[config.mk]
export PLATFORM = asap7
export DESIGN_NAME = eeg_epoch_streamer
export DESIGN_NICKNAME = d
export VERILOG_FILES = /design/src/rtl/eeg_epoch_streamer.sv
export SDC_FILE = /design/constraint.sdc
export NUM_CORES = 1
export LEC_CHECK = 0
export ABC_CLOCK_PERIOD_IN_PS = 800
export BUFFER_PORTS_ARGS = -buffer_cell BUFx2_ASAP7_75t_R
export CAP_MARGIN = 5
export CORE_ASPECT_RATIO = 0.75
export CORE_UTILIZATION = 50
export CORNER = BC
export DETAILED_ROUTE_END_ITERATION = 16
export GPL_TIMING_DRIVEN = 0
export PLACE_DENSITY = 0.66
export RECOVER_POWER = 25
export SYNTH_ARGS = -nofsm -noshare
export SYNTH_HDL_FRONTEND = slang
export SYNTH_SLANG_ARGS = --single-unit
[constraint.sdc]
# times in ps, capacitances in fF
create_clock -name clk -period 800 [get_ports clk]
set_input_delay 120 -clock clk [delete_from_list [all_inputs] [get_ports clk]]
set_output_delay 120 -clock clk [all_outputs]
set_load 10 [all_outputs]
[src/rtl/eeg_epoch_streamer.sv]
// Drives one EEG epoch into the accelerator: frames the load, streams a fixed
// number of buffered ADC samples with a minimum strobe spacing, then waits for completion.
module eeg_epoch_streamer #(
  parameter  int ADC_W             = 16,
  parameter  int SAMPLES_PER_EPOCH = 3000,
  parameter  int FIFO_DEPTH        = 8,
  parameter  int MIN_GAP           = 2,
  parameter  int TIMEOUT_CYCLES    = 1 << 20,
  localparam int CNT_W             = $clog2(SAMPLES_PER_EPOCH + 1)
) (
  input  logic             clk,
  input  logic             rst_n,
  input  logic             epoch_start,
  input  logic             adc_valid,
  input  logic [ADC_W-1:0] adc_data,
  output logic             adc_ready,
  output logic             new_sleep_epoch,
  output logic             start_eeg_load,
  output logic             new_eeg_data,
  output logic [ADC_W-1:0] eeg,
  input  logic             inference_complete,
  output logic             busy,
  output logic             done_pulse,
  output logic             timeout_err,
  output logic [CNT_W-1:0] sample_cnt
);

  localparam int PTR_W  = $clog2(FIFO_DEPTH);
  localparam int FILL_W = PTR_W + 1;
  localparam int GAP_W  = (MIN_GAP > 0) ? $clog2(MIN_GAP + 1) : 1;
  localparam int TMO_W  = $clog2(TIMEOUT_CYCLES + 1);

  typedef logic [ADC_W-1:0] adc_data_t;
  typedef enum logic [1:0] {IDLE, START, STREAM, WAIT_INF} state_t;

  state_t            state_q, state_d;
  adc_data_t         mem [FIFO_DEPTH];
  logic [PTR_W:0]    wr_ptr, rd_ptr;
  logic [FILL_W-1:0] fill, fill_next;
  logic [CNT_W-1:0]  acc_cnt, acc_next;
  logic [GAP_W-1:0]  gap_cnt;
  logic [TMO_W-1:0]  tmo_cnt;
  logic              push, pop, start_accept, tmo_hit, epoch_full, ready_d;

  assign fill         = wr_ptr - rd_ptr;
  assign push         = adc_valid & adc_ready;
  assign pop          = (state_q == STREAM) && (fill != '0) && (gap_cnt == '0);
  assign fill_next    = fill + FILL_W'(push) - FILL_W'(pop);
  assign acc_next     = acc_cnt + CNT_W'(push);
  assign start_accept = (state_q == IDLE) && epoch_start;
  assign tmo_hit      = (tmo_cnt == TMO_W'(TIMEOUT_CYCLES - 1));
  assign epoch_full   = (sample_cnt == CNT_W'(SAMPLES_PER_EPOCH));

  always_ff @(posedge clk or negedge rst_n) begin
    if (!rst_n) state_q <= IDLE;
    else        state_q <= state_d;
  end

  // NOTE: every variable assigned here gets a default first, so no path can infer a latch.
  always_comb begin
    state_d = state_q;
    ready_d = 1'b0;
    case (state_q)
      IDLE:     if (epoch_start) state_d = START;
      START:    state_d = STREAM;
      STREAM:   if (epoch_full) state_d = WAIT_INF;
      WAIT_INF: if (inference_complete || tmo_hit) state_d = IDLE;
      default:  state_d = IDLE;
    endcase
    // adc_ready is registered, so it is computed from next-cycle occupancy and acceptance count.
    if (state_d == STREAM)
      ready_d = (fill_next < FILL_W'(FIFO_DEPTH)) && (acc_next < CNT_W'(SAMPLES_PER_EPOCH));
  end

  // NOTE: the sample buffer has no reset; the pointers alone define which entries are valid.
  always_ff @(posedge clk) begin
    if (push) mem[wr_ptr[PTR_W-1:0]] <= adc_data;
  end

  // NOTE: sequential state uses non-blocking assignments so every register samples pre-edge values.
  always_ff @(posedge clk or negedge rst_n) begin
    if (!rst_n) begin
      wr_ptr          <= '0;
      rd_ptr          <= '0;
      acc_cnt         <= '0;
      gap_cnt         <= '0;
      tmo_cnt         <= '0;
      sample_cnt      <= '0;
      eeg             <= '0;
      adc_ready       <= 1'b0;
      new_sleep_epoch <= 1'b0;
      start_eeg_load  <= 1'b0;
      new_eeg_data    <= 1'b0;
      busy            <= 1'b0;
      done_pulse      <= 1'b0;
      timeout_err     <= 1'b0;
    end else begin
      new_sleep_epoch <= start_accept;
      start_eeg_load  <= start_accept;
      new_eeg_data    <= pop;
      done_pulse      <= (state_q == WAIT_INF) && inference_complete;
      busy            <= (state_d != IDLE);
      adc_ready       <= ready_d;
      tmo_cnt         <= ((state_q == WAIT_INF) && !tmo_hit) ? tmo_cnt + TMO_W'(1) : '0;

      if (start_accept) begin
        wr_ptr      <= '0;
        rd_ptr      <= '0;
        acc_cnt     <= '0;
        gap_cnt     <= '0;
        sample_cnt  <= '0;
        timeout_err <= 1'b0;
      end else begin
        if (push) begin
          wr_ptr <= wr_ptr + (PTR_W+1)'(1);
          if (acc_cnt != CNT_W'(SAMPLES_PER_EPOCH)) acc_cnt <= acc_next;
        end
        if (pop) begin
          rd_ptr  <= rd_ptr + (PTR_W+1)'(1);
          eeg     <= mem[rd_ptr[PTR_W-1:0]];
          gap_cnt <= GAP_W'(MIN_GAP);
          if (!epoch_full) sample_cnt <= sample_cnt + CNT_W'(1);
        end else if (gap_cnt != '0) begin
          gap_cnt <= gap_cnt - GAP_W'(1);
        end
        // Completion takes priority over a timeout landing in the same cycle.
        if ((state_q == WAIT_INF) && tmo_hit && !inference_complete) timeout_err <= 1'b1;
      end
    end
  end

endmodule
=== Word-level counts from Yosys, hierarchy flattened ===
Memory sizes are Yosys's and may differ from the RTL's. A register that Yosys moved wholly into a read port is not among the register bits.
Index checks and enable logic that the tools add are counted.

* Output and inout bits: 35
* RAM bits: 128
* Word-level logic and storage cells: 83
* Input bits: 21
* Flip-flop bits (word level): 63
* Memories: 1

* Bitwise operators: 2
* $lt $le $gt $ge: 2
* Reductions and logical operators: 25
* Multiplexer cells: 23
* Add/sub/neg operators: 9
* Equality and inequality tests: 8

{| class="wikitable"
|+ Memories
! name !! words !! bits a word !! rd ports !! clocked after Yosys merged registers in !! wr ports !! RTL line !! source
|-
| mem || 8 || 16 || 1 || 1 || 1 || 37 || <nowiki>adc_data_t mem [FIFO_DEPTH];</nowiki>
|}

{| class="wikitable"
|+ Operator list
! kind !! number
|-
| 12-bit 2-to-1 mux || 6
|-
| 21-bit by 1-bit adder with 21-bit output (second input constant) || 1
|-
| 21-bit by 20-bit == test with 1-bit output (second input constant) || 1
|-
| 21-bit 2-to-1 mux || 1
|-
| 4-bit 2-to-1 mux || 4
|-
| 12-bit by 1-bit adder with 12-bit output || 1
|-
| 12-bit by 1-bit adder with 12-bit output (second input constant) || 1
|-
| 12-bit == test (second input constant) || 1
|-
| 12-bit less-than comparator (second input constant) || 1
|-
| 2-bit 2-to-1 mux || 6
|-
| 12-bit != test (second input constant) || 1
|-
| 2-bit nonzero test || 6
|-
| 4-bit by 1-bit adder with 4-bit output (second input constant) || 2
|-
| 1-bit logical AND || 8
|-
| 2-bit one-hot mux with 4 select lines || 1
|-
| 2-bit == test (second input constant) || 3
|-
| 2-bit AND reduction || 3
|-
| 1-bit 2-to-1 mux || 5
|-
| 4-bit by 1-bit adder with 4-bit output || 1
|-
| 2-bit logical NOT || 2
|-
| 4-bit less-than comparator (second input constant) || 1
|-
| 4-bit nonzero test || 1
|-
| 4-bit by 1-bit subtractor with 4-bit output || 1
|-
| 4-bit subtractor || 1
|-
| 8 further kinds || 10
|}

=== Longest topological paths before layout ===
Gate-level depths: netlist (run 1).

* Depth in word-level cells: 8
* Depth in mapped cells: 10
* Mapped depth without buffers: 8

=== Worst setup path before layout (run 1) ===
Ideal clock, no wire load.

* Path kind: register -> register
* From: register tmo_cnt[0]
* To: register busy
* Buffers on the path: 3
* Period minus slack after synthesis: 302.5 ps
* Slack: 497.5 ps
* Arrival time: 297.4 ps
* Stages on the path, launching flop included: 11
* Required time: 794.8 ps
* Path through: DFFASRHQNx1 > OR5x1 > BUFx6f > OR4x1 > OR5x1 > BUFx3 > OR4x2 > AND3x1 > OR3x1 > BUFx6f > OR2x6

* Longest elaborated chain between the ends: 5

{| class="wikitable"
|+ RTL lines
! what !! RTL line !! source
|-
| start, declared || 42 || <nowiki>logic [TMO_W-1:0] tmo_cnt;</nowiki>
|-
| start signal, assigned || 104 || <nowiki>tmo_cnt <= ((state_q == WAIT_INF) && !tmo_hit) ? tmo_cnt + TMO_W'(1) : '0;</nowiki>
|-
| 21-bit by 20-bit == test with 1-bit output || 51 || <nowiki>assign tmo_hit = (tmo_cnt == TMO_W'(TIMEOUT_CYCLES - 1));</nowiki>
|-
| 1-bit logical OR || 67 || <nowiki>WAIT_INF: if (inference_complete || tmo_hit) state_d = IDLE;</nowiki>
|-
| 2-bit 2-to-1 mux || 67 ||
|-
| 2-bit one-hot mux with 4 select lines || 63 || <nowiki>case (state_q)</nowiki>
|-
| net state_d[0] || 36 || <nowiki>state_t state_q, state_d;</nowiki>
|-
| 2-bit nonzero test || 102 || <nowiki>busy <= (state_d != IDLE);</nowiki>
|-
| end signal, assigned || 102 ||
|-
| end, declared || 22 || <nowiki>output logic busy,</nowiki>
|}

The timed path passes the listed nets, and every way through them passes these cells.
A chain may end at the register's enable or synchronous reset.

=== Worst setup path in the final report (run 1) ===
* From: register tmo_cnt[0]
* To: register adc_ready

* Longest elaborated chain between the ends: 6

{| class="wikitable"
|+ RTL lines
! what !! RTL line !! source
|-
| 21-bit by 20-bit == test with 1-bit output || 51 ||
|-
| 1-bit logical OR || 67 ||
|-
| 2-bit 2-to-1 mux || 67 ||
|-
| 2-bit one-hot mux with 4 select lines || 63 ||
|-
| net state_d[0] || 36 ||
|-
| 2-bit == test || 71 || <nowiki>if (state_d == STREAM)</nowiki>
|-
| 1-bit 2-to-1 mux || 71 ||
|-
| net ready_d || 43 || <nowiki>logic push, pop, start_accept, tmo_hit, epoch_full, ready_d;</nowiki>
|-
| end signal, assigned || 103 || <nowiki>adc_ready <= ready_d;</nowiki>
|-
| end, declared || 16 || <nowiki>output logic adc_ready,</nowiki>
|}

The timed path passes the listed nets, and every way through them passes these cells.

==> results of run 1 <==
==> area by class of cell <==
class,count,area (µm²)
clock buffers,41,5.77
flip-flops and latches,207,67.3
fillers,1612,124
tie cells,79,3.46
multi-input cells,685,67.4
clock inverters,2,0.131
well taps,108,3.15
plain buffers,68,5.12
repair buffers,57,4.16
inverters,104,4.56
==> flip-flops by register name, indices dropped and copies added, names as in the netlist <==
name	flops
new_eeg_data	1
rd_ptr	4
acc_cnt	12
done_pulse	1
start_eeg_load	1
wr_ptr	4
gap_cnt	2
sample_cnt	12
tmo_cnt	21
busy	1
eeg	16
state_q	2
adc_ready	1
mem	128
timeout_err	1
==> path summary, 6_finish.rpt <==
path                               end  slack, ps  cells past startpoint
max                          adc_ready        475                     10
min                         acc_cnt[4]         41                      1
max reg2reg                  adc_ready        475                     10
min reg2reg                timeout_err         42                      1
max in group asynchronous       eeg[7]        592                      3
min in group clk           timeout_err         42                      1
==> cells in the mapped netlist, types with 31 or more instances <==
cell type    count
DFFASRHQNx1     79
AO21x1          78
DFFHQNx1       128
OR3x1           49
OA211x2         72
OA21x2         108
INVx1          103
AND3x1          36
OR2x2           31
BUFx2           65
NAND2x1        164
NOR2x1          40
OAI21x1         36
==> metal layers <==
metal / global-route usage (%) / vias up
M7: 0 / -
M6: 0 / 0
M5: 1.80 / 0
M4: 2.35 / 75
M3: 16.7 / 533
M2: 29.4 / 5508
M1: - / 3813
==> metrics by stage <==
step                      power [mW]  hold WS (ps)  instances
final                           2.10          40.8       1351
after global routing            2.17          35.1       1351
after CTS                       2.10          41.1       1349
after detailed placement        1.79          40.9       1306
after global placement          1.79          40.9       1306
after floorplan                 1.65          38.2       1143
==> logic make-up (layout without fill, tap and decap cells) <==
family	Yosys count	after routing	share of synthesized area (%)
buf+inv	172	272	6.71
xor+xnor	16	16	1.78
other cells	1	79	0.0303
compound gates	306	306	22.3
flops	207	207	46.6
simple gates	363	363	22.6
==> layout by cell type (no fill, tap or decap), types with 3 or more instances in the layout <==
cell type / count
AND5x1: 5
AOI21x1: 6
OA21x2: 108
OR2x2: 31
NOR3x1: 3
NAND2x1: 164
OR3x1: 49
TIEHIx1: 79
OA211x2: 72
OAI21x1: 36
BUFx8: 24
BUFx2: 132
NOR2x1: 40
INVx1: 103
OR5x1: 5
AND4x1: 6
AO21x1: 78
AND2x2: 14
OR4x1: 8
BUFx4: 6
XNOR2x2: 8
XOR2x2: 8
DFFASRHQNx1: 79
AND3x1: 36
DFFHQNx1: 128
==> power by group <==
part | internal, mW | switching (mW) | total, mW
sequential | 0.645 | 0.125 | 0.770
combinational | 0.508 | 0.506 | 1.01
clock | 0.178 | 0.138 | 0.316
==> worst max-delay path: cells and delay by family, from the launching register on <==
family / cells / cell delay [ps]
buffers and inverters: 3 / 50
AND/OR/NAND/NOR: 7 / 201
flip-flops: 1 / 54
==> qor.csv, run 1 <==
metric,value,unit
status,completed,
Yosys top cell by area,DFFHQNx1,
Port Buf Inserts,55,
Sink Count,207,
post-CTS sizing,0,
die area,361,µm²
Place WS,480,ps
fmax,3080,MHz
CP startpoint kind,flip-flop,
Num CTS Buffers,24,
area share of the largest cell type after synthesis,25.9,%
# Post-CTS Setup Buffers,0,
synth warn,1,
Synth Instances,1065,
"Seq/Total Area, Yosys",46.6,%
pwr/cell area,13000,nW/µm²
crit path kind,flip-flop to flip-flop,
RePlAce Congestion,0.578,
Max Slew Vio Count,0,
# IOs,56,
fin area,161,µm²
CP required,856,ps
Max-Cap Viols,0,
vias per cell,7.35,
initial core utilization,50.7,%
Avg WL per Cell,2.21,µm
leak pwr,90.7,nW
CTS tree,built,
Final Hold Fails,0,
Total Routing Usage GR,10.1,%
Worst EP arrival,381,ps
maximum VDD drop,3.10,mV
core box area,285,µm²
drt first pass iters,4,
final wirelength,2980,µm
area delta synth->final,11.5,%
wire length on M3,1210,µm
share of cells above drive strength 1,33.4,%
Die H,16.7,µm
DP HPWL,2160,µm
R2R Path Start,tmo_cnt[0],
Syn Std Cell Area,144,µm²
Netlist cell types,33,
antenna cells,0,
fraction of registers with async set/reset,38.2,%
overall die width,21.6,µm
fin util,56.5,%
CP Launch Point,tmo_cnt[0],
largest net degree at the start of global routing,80,
Worst path slowest cell,DFFASRHQNx1,
crit path cell chain,OR5x1 -> BUFx6f -> OR4x1 -> OR5x1 -> BUFx3 -> OR4x2 -> AND3x1 -> OR3x1 -> BUFx6f -> NOR3x1,
Worst Path Max Fanout,8,
vias in the first global route,8651,
Clock transition at path regs,12,ps
Max-slew headroom,58.5,%
depth of the CTS H-tree,1,
class of the tightest hold or removal check,primary input to asynchronous set/reset pin,
CTS max path bufs,3,
Synth area leaders,"DFFHQNx1 (26%), DFFASRHQNx1 (21%), NAND2x1 (9.9%), OA21x2 (7.6%), OA211x2 (5.8%)",
Starting DRT DRC Count,270,
fin crit share,40.6,%
setup TNS after final layout,0,ps
"Min Clock Period, post-route",325,ps
highest metal used,M5,
layout net count,1247,
Root Buffer,BUFx4,
RSZ-0062 raised after global routing,false,
Placement Cell Area,155,µm²
#FFs+latches synth,207,
drt drc,0,
"Largest stage delay, worst path",54,ps
first-pass GRT wire length,4650,µm
routed vias,9929,
"Setup violations, final",0,
Worst Setup End Kind,flip-flop,
# rows,54,
Avg Inst Size Synth,0.136,µm²
CTS Hold Bufs,0,
M4 routed WL,312,µm
top_reg_cell synth,DFFHQNx1,
Worst-Skew Late Latency,73,ps
wl on M2,1390,µm
Clock Skew,5.26,ps
post-route ant nets,0,
PnR worst setup slack,475,ps
overflow left after global routing,0,
Slew @ Worst Pin,133,ps
Note: power is estimated with default switching activity, not from simulation.
==> run 2: changes to the inputs <==
--- a/config.mk
+++ b/config.mk
@@ -5,7 +5,7 @@
 export SDC_FILE = /design/constraint.sdc
 export NUM_CORES = 1
 export LEC_CHECK = 0
-export ABC_CLOCK_PERIOD_IN_PS = 800
+export ABC_CLOCK_PERIOD_IN_PS = 315
 export BUFFER_PORTS_ARGS = -buffer_cell BUFx2_ASAP7_75t_R
 export CAP_MARGIN = 5
 export CORE_ASPECT_RATIO = 0.75
==> constraint.sdc (replaced) <==
# times in ps, capacitances in fF
create_clock -name clk -period 315 [get_ports clk]
set_input_delay 47.25 -clock clk [delete_from_list [all_inputs] [get_ports clk]]
set_output_delay 47.25 -clock clk [all_outputs]
set_load 10 [all_outputs]
==> qor.csv, run 2 (synthesis results as in run 1) <==
metric,value,unit,change
Starting DRT DRC Count,264,,-2.2%
"Setup violations, final",0,,unchanged
overflow left after global routing,0,,unchanged
RSZ-0062 raised after global routing,false,,
maximum VDD drop,7.89,mV,+150%
vias per cell,7.33,,-0.29%
"most common cell after layout, fill and taps aside",NAND2x1,,
wl on M2,1370,µm,-1.0%
class of the tightest hold or removal check,primary input to asynchronous set/reset pin,,
R2R cell count,10,,unchanged
Buf/Inv on CP,3,,unchanged
Num CTS Buffers,24,,unchanged
"Min Clock Period, post-route",309,ps,-16.3 ps
Worst path slowest cell,DFFASRHQNx1,,
# rows,54,,unchanged
Slew @ Worst Pin,130,ps,-2.98 ps
Max-Cap Viols,0,,unchanged
CTS tree,built,,
CP startpoint kind,flip-flop,,
overall die width,21.6,µm,unchanged
final wirelength,3010,µm,+0.80%
Worst EP arrival,364,ps,-17 ps
Worst Path Max Fanout,8,,unchanged
DP HPWL,2160,µm,unchanged
Total Routing Usage GR,10.2,%,+0.037 points
die area,361,µm²,unchanged
PnR worst setup slack,6.44,ps,-469 ps
pwr/cell area,32700,nW/µm²,+150%
Reg2Reg Setup Slack,6,ps,-469 ps
CTS max path bufs,3,,unchanged
# IOs,56,,unchanged
Avg WL per Cell,2.18,µm,-1.2%
"Largest stage delay, worst path",47,ps,-8 ps
antenna cells,0,,unchanged
max reg flops,128,,unchanged
fin crit share,98.0,%,+57 points
Worst Setup End Kind,flip-flop,,
Clock Skew,4.93,ps,-0.324 ps
fin util,57.2,%,+0.75 points
Max-slew headroom,59.4,%,+0.93 points
area delta synth->final,13.0,%,
"commonest cells after routing, fill and taps aside","NAND2x1 (164), BUFx2 (153), DFFHQNx1 (128)",,
Clock transition at path regs,12,ps,about the same
drt first pass iters,4,,unchanged
fin area,163,µm²,+1.3%
initial core utilization,50.7,%,unchanged
layout net count,1275,,+2.2%
Final Hold Fails,0,,unchanged
fmax,3240,MHz,+5.3%
Final Total Pwr,5.34,mW,+150%
Fin Hold WS,4.71,ps,-36.1 ps
Place WS,-4.55,ps,-485 ps
Worst-Skew Late Latency,72,ps,about the same
CP required,371,ps,-485 ps
wire length on M3,1230,µm,+2.1%
drt drc,0,,unchanged
reg2reg end,adc_ready,,
share of cells above drive strength 1,34.9,%,+1.5 points
depth of the CTS H-tree,1,,unchanged
R2R Path Start,tmo_cnt[3],,
first-pass GRT wire length,4670,µm,+0.49%
core box area,285,µm²,unchanged
largest net degree at the start of global routing,80,,unchanged
Placement Cell Area,155,µm²,unchanged
Die H,16.7,µm,unchanged
status,completed,,
Sink Count,207,,unchanged
post-route ant nets,0,,unchanged
Port Buf Inserts,55,,unchanged
RePlAce Congestion,0.578,,unchanged
M4 routed WL,330,µm,+5.8%
Max Slew Vio Count,0,,unchanged
crit path kind,flip-flop to flip-flop,,
"delay-heaviest family, CP",simple AND/OR/NAND/NOR gates,,
vias in the first global route,8720,,+0.80%
Root Buffer,BUFx4,,
crit path cell chain,OR5x1 -> BUFx6f -> OR4x1 -> OR5x1 -> BUFx3 -> OR4x2 -> AND3x1 -> OR3x1 -> BUFx6f -> NOR3x1,,
routed vias,10100,,+1.8%
leak pwr,92.7,nW,+2.2%
## run 2: report_power, final
| part | switching, mW | total [mW] | internal (mW) |
|---|---|---|---|
| combinational | 1.29 | 2.59 | 1.30 |
| clock | 0.351 | 0.803 | 0.452 |
| sequential | 0.315 | 1.95 | 1.64 |
## run 2: what timing repair did
item                       CTS  global route
pin swaps                    0             2
hold buffers                15             6
gates resized for setup      0             0
setup endpoints to repair    2             2
hold endpoints to repair    60            48
setup buffers                2             5
## run 2: worst max path at each step
stage | from | endpoint | slack, ps | depth (start not counted)
after global routing | tmo_cnt[3] | adc_ready | 2 | 10
after global placement | tmo_cnt[0] | adc_ready | -3 | 10
after CTS | tmo_cnt[3] | adc_ready | 0.3 | 10
final | tmo_cnt[3] | adc_ready | 6 | 10
after floorplan | tmo_cnt[0] | busy | 12 | 10
after detailed placement | tmo_cnt[0] | adc_ready | -5 | 10
## run 2: routing by layer
metal | vias up | part of all wire [%] | global-route usage [%]
M6 | 0 | 0 | 0
M5 | 0 | 2.4 | 1.71
M7 | - | 0 | 0
M1 | 3869 | - | -
M3 | 556 | 41 | 16.9
M4 | 70 | 11 | 2.36
M2 | 5610 | 46 | 29.4
## run 2: metrics by stage
stage          TNS (ps)  std cells
2_1_floorplan         0       1143
3_3_place_gp      -2.94       1306
3_5_place_dp      -6.33       1306
4_1_cts               0       1366
5_1_grt               0       1379
6_report              0       1379
## run 2: worst reg2reg max path, stage delays in order, from the launching register on
cell         delay, ps
DFFASRHQNx1         47
OR5x1               37
BUFx6f              17
OR4x1               37
OR5x1               35
BUFx3               18
OR4x2               37
AND3x1              17
OR3x1               22
BUFx6f              14
NOR3x1              10
## run 2: cell type report
type	instances	area [µm²]
flip-flops and latches	207	67.3
clock buffers	41	5.77
inverters	104	4.56
fillers	1609	122
well taps	108	3.15
clock inverters	2	0.131
repair buffers	85	6.30
plain buffers	68	5.12
multi-input cells	685	67.4
tie cells	79	3.46
==> run 3: changes to the inputs <==
--- a/config.mk
+++ b/config.mk
@@ -13,6 +13,7 @@
 export CORNER = BC
 export DETAILED_ROUTE_END_ITERATION = 16
 export GPL_TIMING_DRIVEN = 0
+export HOLD_SLACK_MARGIN = 12.0
 export PLACE_DENSITY = 0.66
 export RECOVER_POWER = 25
 export SYNTH_ARGS = -nofsm -noshare
==> qor.csv, run 3 (synthesis results as in run 1) <==
metric,value,unit,change
status,completed,,
Avg WL per Cell,2.19,µm,+0.31%
CTS tree,built,,
Clock Skew,5.15,ps,+0.221 ps
Root Buffer,BUFx4,,
Max-slew headroom,57.3,%,-2.2 points
"delay-heaviest family, CP",simple AND/OR/NAND/NOR gates,,
DP HPWL,2160,µm,unchanged
Worst-Skew Late Latency,73,ps,about the same
P_sw,1.96,mW,+0.22%
Starting DRT DRC Count,275,,+4.2%
antenna cells,0,,unchanged
die area,361,µm²,unchanged
area delta synth->final,14.6,%,
largest net degree at the start of global routing,80,,unchanged
Final Total Pwr,5.35,mW,+0.20%
clock power share,15.0,%,about the same
Max-Cap Viols,0,,unchanged
CP startpoint kind,flip-flop,,
fmax,3240,MHz,-0.11%
# IOs,56,,unchanged
leak pwr,94.0,nW,+1.5%
class of the tightest hold or removal check,primary input to flip-flop,,
final wirelength,3080,µm,+2.6%
core box area,285,µm²,unchanged
fraction of power spent switching nets,36.6,%,about the same
"commonest cells after routing, fill and taps aside","BUFx2 (184), NAND2x1 (164), DFFHQNx1 (128)",,
crit path kind,flip-flop to flip-flop,,
Total Routing Usage GR,10.4,%,+0.29 points
Clock transition at path regs,12,ps,about the same
crit path cell chain,OR5x1 -> BUFx6f -> OR4x1 -> OR5x1 -> BUFx3 -> OR4x2 -> AND3x1 -> OR3x1 -> BUFx6f -> NOR3x1,,
overall die width,21.6,µm,unchanged
Sink Count,207,,unchanged
Slew @ Worst Pin,137,ps,+6.90 ps
"Largest stage delay, worst path",47,ps,about the same
depth of the CTS H-tree,1,,unchanged
initial core utilization,50.7,%,unchanged
Final Hold Fails,0,,unchanged
Comb power frac,48.5,%,about the same
Layout Cells excl Fill,1410,,+2.2%
routed vias,10200,,+1.3%
cell-internal power,3.39,mW,+0.19%
CP required,371,ps,about the same
Worst Setup End Kind,flip-flop,,
overflow left after global routing,0,,unchanged
Worst EP arrival,365,ps,about the same
post-route ant nets,0,,unchanged
Port Buf Inserts,55,,unchanged
post-CTS sizing,0,,unchanged
"most common cell after layout, fill and taps aside",BUFx2,,
maximum VDD drop,7.90,mV,+0.23%
Worst Path Max Fanout,8,,unchanged
first-pass GRT wire length,4790,µm,+2.4%
drt drc,0,,unchanged
Flop pwr share,36.5,%,about the same
share of cells above drive strength 1,36.4,%,+1.6 points
Buf/Inv on CP,3,,unchanged
layout net count,1306,,+2.4%
vias in the first global route,8845,,+1.4%
setup TNS after final layout,0,ps,unchanged
max reg flops,128,,unchanged
drt first pass iters,4,,unchanged
"Min Clock Period, post-route",309,ps,+0.350 ps
Num CTS Buffers,24,,unchanged
Worst path slowest cell,DFFASRHQNx1,,
RSZ-0062 raised after global routing,false,,
pwr/cell area,32400,nW/µm²,-1.2%
# rows,54,,unchanged
vias per cell,7.26,,-0.93%
fin crit share,98.1,%,+0.11 points
dpl cells,1306,,unchanged
Die H,16.7,µm,unchanged
RePlAce Congestion,0.578,,unchanged
"Setup violations, final",0,,unchanged
Max Slew Vio Count,0,,unchanged
CTS max path bufs,3,,unchanged
run 3: path summary, 6_finish.rpt:
kind                             start     endpoint  slack (ps)  cells past startpoint
min reg2reg                acc_cnt[11]  acc_cnt[11]          41                      1
min                        adc_data[5]    mem[3][5]          21                      4
max in group asynchronous        rst_n      eeg[11]         123                      8
min in group asynchronous        rst_n   acc_cnt[4]          24                      6
max                         tmo_cnt[3]    adc_ready           6                     10
max reg2reg                 tmo_cnt[3]    adc_ready           6                     10
run 3: per-layer routing:
metal | wire length (µm) | share of wire, % | GRT usage (%) | up-vias
M1 | - | - | - | 3931
M2 | 1390 | 45 | 30.3 | 5648
M3 | 1250 | 40 | 17.1 | 581
M4 | 372 | 12 | 2.80 | 76
M5 | 71 | 2.3 | 1.71 | 0
M6 | 0 | 0 | 0 | 0
M7 | 0 | 0 | 0 | -
run 3: through the flow:
step / utilization [%] / cell area (µm²) / worst slack, ps / hold WS, ps
final: 58.0 / 165 / 6.09 / 21.5
after global routing: 58.0 / 165 / 2.06 / 18.4
after CTS: 57.6 / 164 / 0.281 / 12.2
after detailed placement: 54.4 / 155 / -4.55 / 40.9
after global placement: 54.4 / 155 / -2.94 / 40.9
after floorplan: - / 148 / 12.5 / 30.3
run 3: power groups by stage:
stage                     clock network (mW)  registers [mW]  logic (mW)
after detailed placement                   0            1.98        2.56
final                                  0.802            1.95        2.60
after floorplan                            0            1.95        2.23
after CTS                              0.812            1.95        2.59
after global placement                     0            1.98        2.56
after global routing                   0.845            1.98        2.71
run 3: worst min-delay path: stages:
cell and delay, ps:
BUFx2 10, BUFx2 12, BUFx2 17, OA21x2 18
run 3: area by class of cell:
class | instances | area [µm²]
well taps | 108 | 3.15
clock inverters | 2 | 0.131
flip-flops and latches | 207 | 67.3
fillers | 1598 | 120
multi-input cells | 685 | 67.4
tie cells | 79 | 3.46
plain buffers | 68 | 5.12
inverters | 104 | 4.56
clock buffers | 41 | 5.77
repair buffers | 116 | 8.56
run 3: what timing repair did:
item | 4_1_cts | 5_1_grt
pin swaps | 0 | 2
hold endpoints to repair | 130 | 53
setup buffers | 2 | 5
setup endpoints to repair | 2 | 2
hold buffers | 43 | 9
